File: src/rtl/spi_word_serializer.sv
// spi_word_serializer
// Buffers W-bit words in a small circular FIFO and presents them one byte
// at a time to an SPI slave shifter, in MSB-first or LSB-first order.
//
// Handshake: a word is accepted when data_ready=1 and full=0. A write seen
// while full=1 is dropped and sets the sticky overflow flag. On the output
// side, send=1 means byte_data/byte_index hold a byte that has not been
// consumed yet. The shifter consumes it with a single-cycle next_byte pulse,
// and the next byte is presented on the following cycle. next_byte is
// ignored while send=0.
module spi_word_serializer #(
  parameter int WORD_BYTES = 4,
  parameter int DEPTH      = 4,
  parameter bit MSB_FIRST  = 1'b1,
  localparam int W    = 8 * WORD_BYTES,
  localparam int IDXW = (WORD_BYTES > 1) ? $clog2(WORD_BYTES) : 1,
  localparam int PW   = $clog2(DEPTH),
  localparam int LW   = PW + 1
) (
  input  logic            clock,
  input  logic            reset,
  input  logic [W-1:0]    data,
  input  logic            data_ready,
  output logic            full,
  output logic [LW-1:0]   level,
  output logic            overflow,
  input  logic            clear_overflow,
  input  logic            next_byte,
  output logic            send,
  output logic [7:0]      byte_data,
  output logic [IDXW-1:0] byte_index,
  output logic            frame_start,
  output logic            fsm_state
);

  typedef enum logic {
    S_IDLE  = 1'b0,
    S_SHIFT = 1'b1
  } state_t;

  state_t state, state_nxt;

  logic [W-1:0]    mem [DEPTH];
  logic [PW-1:0]   wr_ptr, rd_ptr;
  logic [LW-1:0]   count, count_nxt;
  logic            full_q;
  logic            overflow_q;

  logic            push;
  logic            drop;
  logic            pop;
  logic            advance;
  logic            last_byte;

  logic [W-1:0]    word_q;
  logic [IDXW-1:0] idx_q;
  logic [7:0]      byte_q;

  // Byte at send position pos of word w, honouring the configured order.
  function automatic logic [7:0] pick_byte(input logic [W-1:0] w,
                                           input logic [IDXW-1:0] pos);
    logic [7:0] r;
    r = '0;
    for (int k = 0; k < WORD_BYTES; k++) begin
      if (IDXW'(k) == pos) begin
        if (MSB_FIRST)
          r = w[8*(WORD_BYTES-1-k) +: 8];
        else
          r = w[8*k +: 8];
      end
    end
    return r;
  endfunction

  // Write side: the registered full flag gates acceptance, so a write while
  // full is dropped even if the serializer pops in the same cycle.
  assign push = data_ready && !full_q;
  assign drop = data_ready && full_q;

  assign last_byte = (idx_q == IDXW'(WORD_BYTES - 1));

  // State register of the serializer.
  always_ff @(posedge clock or posedge reset) begin
    if (reset)
      state <= S_IDLE;
    else
      state <= state_nxt;
  end

  // Next-state and pop/advance decisions. Pops look only at the current
  // occupancy, so a word written this cycle is never popped this cycle.
  always_comb begin
    state_nxt = state;
    pop       = 1'b0;
    advance   = 1'b0;
    case (state)
      S_IDLE: begin
        if (count != '0) begin
          pop       = 1'b1;
          state_nxt = S_SHIFT;
        end
      end
      S_SHIFT: begin
        if (next_byte) begin
          if (!last_byte) begin
            advance = 1'b1;
          end else if (count != '0) begin
            pop = 1'b1;
          end else begin
            state_nxt = S_IDLE;
          end
        end
      end
      default: state_nxt = S_IDLE;
    endcase
  end

  // Occupancy after this cycle's push/pop; a simultaneous push and pop cancel.
  always_comb begin
    count_nxt = count;
    case ({push, pop})
      2'b10:   count_nxt = count + LW'(1);
      2'b01:   count_nxt = count - LW'(1);
      default: count_nxt = count;
    endcase
  end

  // FIFO pointers, occupancy and the registered full flag.
  always_ff @(posedge clock or posedge reset) begin
    if (reset) begin
      wr_ptr <= '0;
      rd_ptr <= '0;
      count  <= '0;
      full_q <= 1'b0;
    end else begin
      if (push)
        wr_ptr <= wr_ptr + PW'(1);
      if (pop)
        rd_ptr <= rd_ptr + PW'(1);
      count  <= count_nxt;
      full_q <= (count_nxt == LW'(DEPTH));
    end
  end

  // FIFO storage; contents need no reset because occupancy guards reads.
  always_ff @(posedge clock) begin
    if (push)
      mem[wr_ptr] <= data;
  end

  // Sticky overflow: a drop in the same cycle as a clear keeps it set.
  always_ff @(posedge clock or posedge reset) begin
    if (reset)
      overflow_q <= 1'b0;
    else if (drop)
      overflow_q <= 1'b1;
    else if (clear_overflow)
      overflow_q <= 1'b0;
  end

  // Shift register, byte position and registered output byte.
  always_ff @(posedge clock or posedge reset) begin
    if (reset) begin
      word_q <= '0;
      idx_q  <= '0;
      byte_q <= '0;
    end else if (pop) begin
      word_q <= mem[rd_ptr];
      idx_q  <= '0;
      byte_q <= pick_byte(mem[rd_ptr], '0);
    end else if (advance) begin
      idx_q  <= idx_q + IDXW'(1);
      byte_q <= pick_byte(word_q, idx_q + IDXW'(1));
    end
  end

  assign full        = full_q;
  assign level       = count;
  assign overflow    = overflow_q;
  assign send        = (state == S_SHIFT);
  assign byte_data   = byte_q;
  assign byte_index  = idx_q;
  assign frame_start = (state == S_SHIFT) && (idx_q == '0);
  assign fsm_state   = state;

endmodule

File: config.mk
export PLATFORM = ihp-sg13g2
export DESIGN_NAME = spi_word_serializer
export DESIGN_NICKNAME = d
export VERILOG_FILES = /design/src/rtl/spi_word_serializer.sv
export SDC_FILE = /design/constraint.sdc
export NUM_CORES = 1
export LEC_CHECK = 0
export BUFFER_PORTS_ARGS = -buffer_cell sg13g2_buf_2
export CORE_MARGIN = 17
export CORE_UTILIZATION = 60
export DETAILED_ROUTE_END_ITERATION = 10
export GPL_ROUTABILITY_DRIVEN = 0
export PLACE_DENSITY = 0.83
export SETUP_SLACK_MARGIN = 0.05
export SLEW_MARGIN = 0
export SYNTH_ARGS = -nofsm -noshare
export SYNTH_HDL_FRONTEND = slang
export SYNTH_SLANG_ARGS = --single-unit
File: constraint.sdc
create_clock -name clock -period 1.8 [get_ports clock]
set_input_delay 0.27 -clock clock [delete_from_list [all_inputs] [get_ports clock]]
set_output_delay 0.27 -clock clock [all_outputs]
set_load 0.02 [all_outputs]
==> flow_metrics.env <==
export IMPL_crit_path_start_kind="flop"
export IMPL_die_area_um2=35490
export IMPL_hold_path_class="primary input to flop"
export IMPL_synth_area_mux_share_pct=28.95
export IMPL_utilization_pct=73.25
export IMPL_clkTransAtPathRegs_ns=0.03
export IMPL_fin_setup_tns_ns=0
export IMPL_place_inst=706
export IMPL_crit_slowest_cell="a21oi_2"
export IMPL_finalSetupViolCount=0
export IMPL_synth_compound_area_share_pct=2.447
export IMPL_htree_levels=5
export IMPL_slew_headroom_pct=81.96
export IMPL_synth_area_per_cell_um2=28.21
export IMPL_critPathKind="flop to flop"
export IMPL_crit_buf_inv=2
export IMPL_synth_comb_area_leader="multiplexers"
export IMPL_synth_xor_area_share_pct=0.8120
export IMPL_cp_data_arrival_time_ns=1.66
export IMPL_die_w_um=188.4
export IMPL_final_cells=767
export IMPL_skew_ns=0.01006
export IMPL_rsz0062_at_grt="false"
export IMPL_leakage_nw=531.8
export IMPL_cap_viol_max_count=0
export IMPL_synth_seq_cells=172
export IMPL_grt_max_degree=17
export IMPL_final_common_cell="dfrbpq_1"
export IMPL_peakVddDrop_mv=11.40
export IMPL_core_um2=23300
export IMPL_ant_nets=0
export IMPL_grt_use_total_pct=8.708
export IMPL_antenna_found_initial=0
export IMPL_dp_hpwl_mm=16.23
export IMPL_grt_pass1_vias=5047
export IMPL_mostFrequentLayoutCells="dfrbpq_1, mux2_1, tiehi"
export IMPL_antenna_cells=0
export IMPL_avgViaCountPerCell=5.883
export IMPL_worst_slew_pin_slew_ns=0.4523
export IMPL_clockBufferDepth=3
export IMPL_final_max_slew_viol_count=0
export IMPL_first_pass_iters=4
export IMPL_synth_seq_area_share_pct=58.92
export IMPL_cts_sink_count=172
export IMPL_yosysTopAreaCell="dfrbpq_1"
export IMPL_finalHoldViolCount=0
export IMPL_required_ns=2.04
export IMPL_grt_remaining_overflow=0
export IMPL_port_buffers=54
export IMPL_yosys_area_top_type_share_pct=58.92
export IMPL_synth_cell_types=30
export IMPL_grt_pass1_wl_mm=35.42
export IMPL_cts_resized=0
export IMPL_design_power_total_mw=16.84
export IMPL_remaining_drc_errors=0
export IMPL_cts_hold_buffers=0
export IMPL_finalWirelength_mm=22.37
export IMPL_area_growth_pct=19.32
export IMPL_wl_per_cell_um=29.16
export IMPL_period_needed_ns=1.422
export IMPL_cp_top_family="compound AO/OA/AOI/OAI gates"
export IMPL_start_util_pct=61.39
export IMPL_vias=4512
export IMPL_cp_max_fo=8
export IMPL_drv_fanout=1
export IMPL_rows=40
export IMPL_die_y_um=188.4
export IMPL_nets=794
export IMPL_ctsRootBufferMaster="buf_8"
export IMPL_synth_simple_area_share_pct=3.641
export IMPL_syn_cell_area_um2=14300
export IMPL_cp_end_kind="flop"
export IMPL_taps=0
export IMPL_max_stage_delay_ns=0.28
export IMPL_status="complete, but fails checks"
export IMPL_violations="max-fanout violations"
export IMPL_synth_area_leaders="dfrbpq_1, mux2_1, mux4_1"
export IMPL_fin_crit_sh_pct=79.01
export IMPL_cts_setup_buffers=0
export IMPL_drtIter0Drc=259
export IMPL_cts_inserted_buffers=49
export IMPL_yosysWarnings=1
export IMPL_clock_fmax_mhz=703.2
export IMPL_tritoncts="built"
export IMPL_worstPathCellList="nand3_1 > a21oi_2 > buf_8 > buf_1 > nand2_1 > o21ai_1"
export IMPL_synthCells=507
export IMPL_cellPowerDensity_nw_per_um2=986.9
export IMPL_final_layout_size_suffix_gt1_share_pct=17.34
export IMPL_clk_latency_ns=0.38
export IMPL_pin_count=55
## sequential cells by signal, indices dropped and copies added, names as in the netlist
register,count
mem,128
word_q,24
byte_data,8
level,3
byte_index,2
rd_ptr,2
wr_ptr,2
fsm_state,1
full,1
overflow,1
## cell families after synthesis
family | Yosys count
other | 1
multiplexers | 193
AO/OA/AOI/OAI | 36
buffers and inverters | 43
AND/OR/NAND/NOR | 54
XOR/XNOR | 8
flip-flops | 172
## Yosys cell counts (all sizes together)
cell      n
xnor2     8
nor2b     3
dfrbpq  172
mux2    161
and3      1
and4      1
a22oi     6
a21oi    12
nor2      5
o21ai    16
nand2b   12
mux4     32
nand3     2
nand2    16
inv       8
tiehi     1
a21o      2
or2       8
buf      35
nor3      6
## per-stage QoR
step	worst slack (ns)	hold WS [ns]	area (um^2)
final	0.3779	0.1097	17060
after CTS	0.4015	0.08900	17060
after floorplan	0.5544	0.2967	15220
after global placement	0.3866	0.2944	15500
after global routing	0.2617	0.07613	17060
after detailed placement	0.3810	0.3088	15500
## worst reg2reg max path: stages, from the launching register on
cell	delay, ns
dfrbpq_1	0.24
nand3_1	0.23
a21oi_2	0.28
buf_8	0.16
buf_1	0.19
nand2_1	0.12
o21ai_1	0.07
## routing by layer
metal   vias up  track usage, %  wire length, um
Metal4        0               0              279
Metal1     2395               -                -
Metal2     2065           22.54            12570
Metal3       52           13.36             9520
Metal5        -               0                0
## area by class of cell
type                       count  area, um^2
fill                         900        6232
timing repair buffer         107       968.9
clock buffer                  49        1504
sequential                   172        8426
clock inverter                12       65.32
inverter                       8       43.55
multi-input combinational    291        5127
tie                          128       929.0
## path summary, 6_finish.rpt
kind,end,slack [ns],from,cells after the start
worst min register to register,overflow$_DFFE_PP0P_,0.31,overflow$_DFFE_PP0P_,2
worst min-delay path,mem[1][30]$_DFFE_PP_,0.11,data[30],2
max in group asynchronous,word_q[14]$_DFFE_PP0P_,1.06,reset,4
worst max register to register,byte_data[6]$_DFFE_PP0P_,0.38,byte_index[0]$_DFFE_PP0P_,6
min in group asynchronous,level[2]$_DFF_PP0_,0.23,reset,2
worst max-delay path,byte_data[6]$_DFFE_PP0P_,0.38,byte_index[0]$_DFFE_PP0P_,6
## report_power, final
| group | internal [mW] | switching (mW) | total, mW |
|---|---|---|---|
| Combinational | 2.66 | 1.66 | 4.32 |
| Sequential | 7.85 | 0.780 | 8.63 |
| Clock | 2.66 | 1.24 | 3.89 |
| Total | 13.2 | 3.68 | 16.8 |
Power figures use the tool's default switching activity.
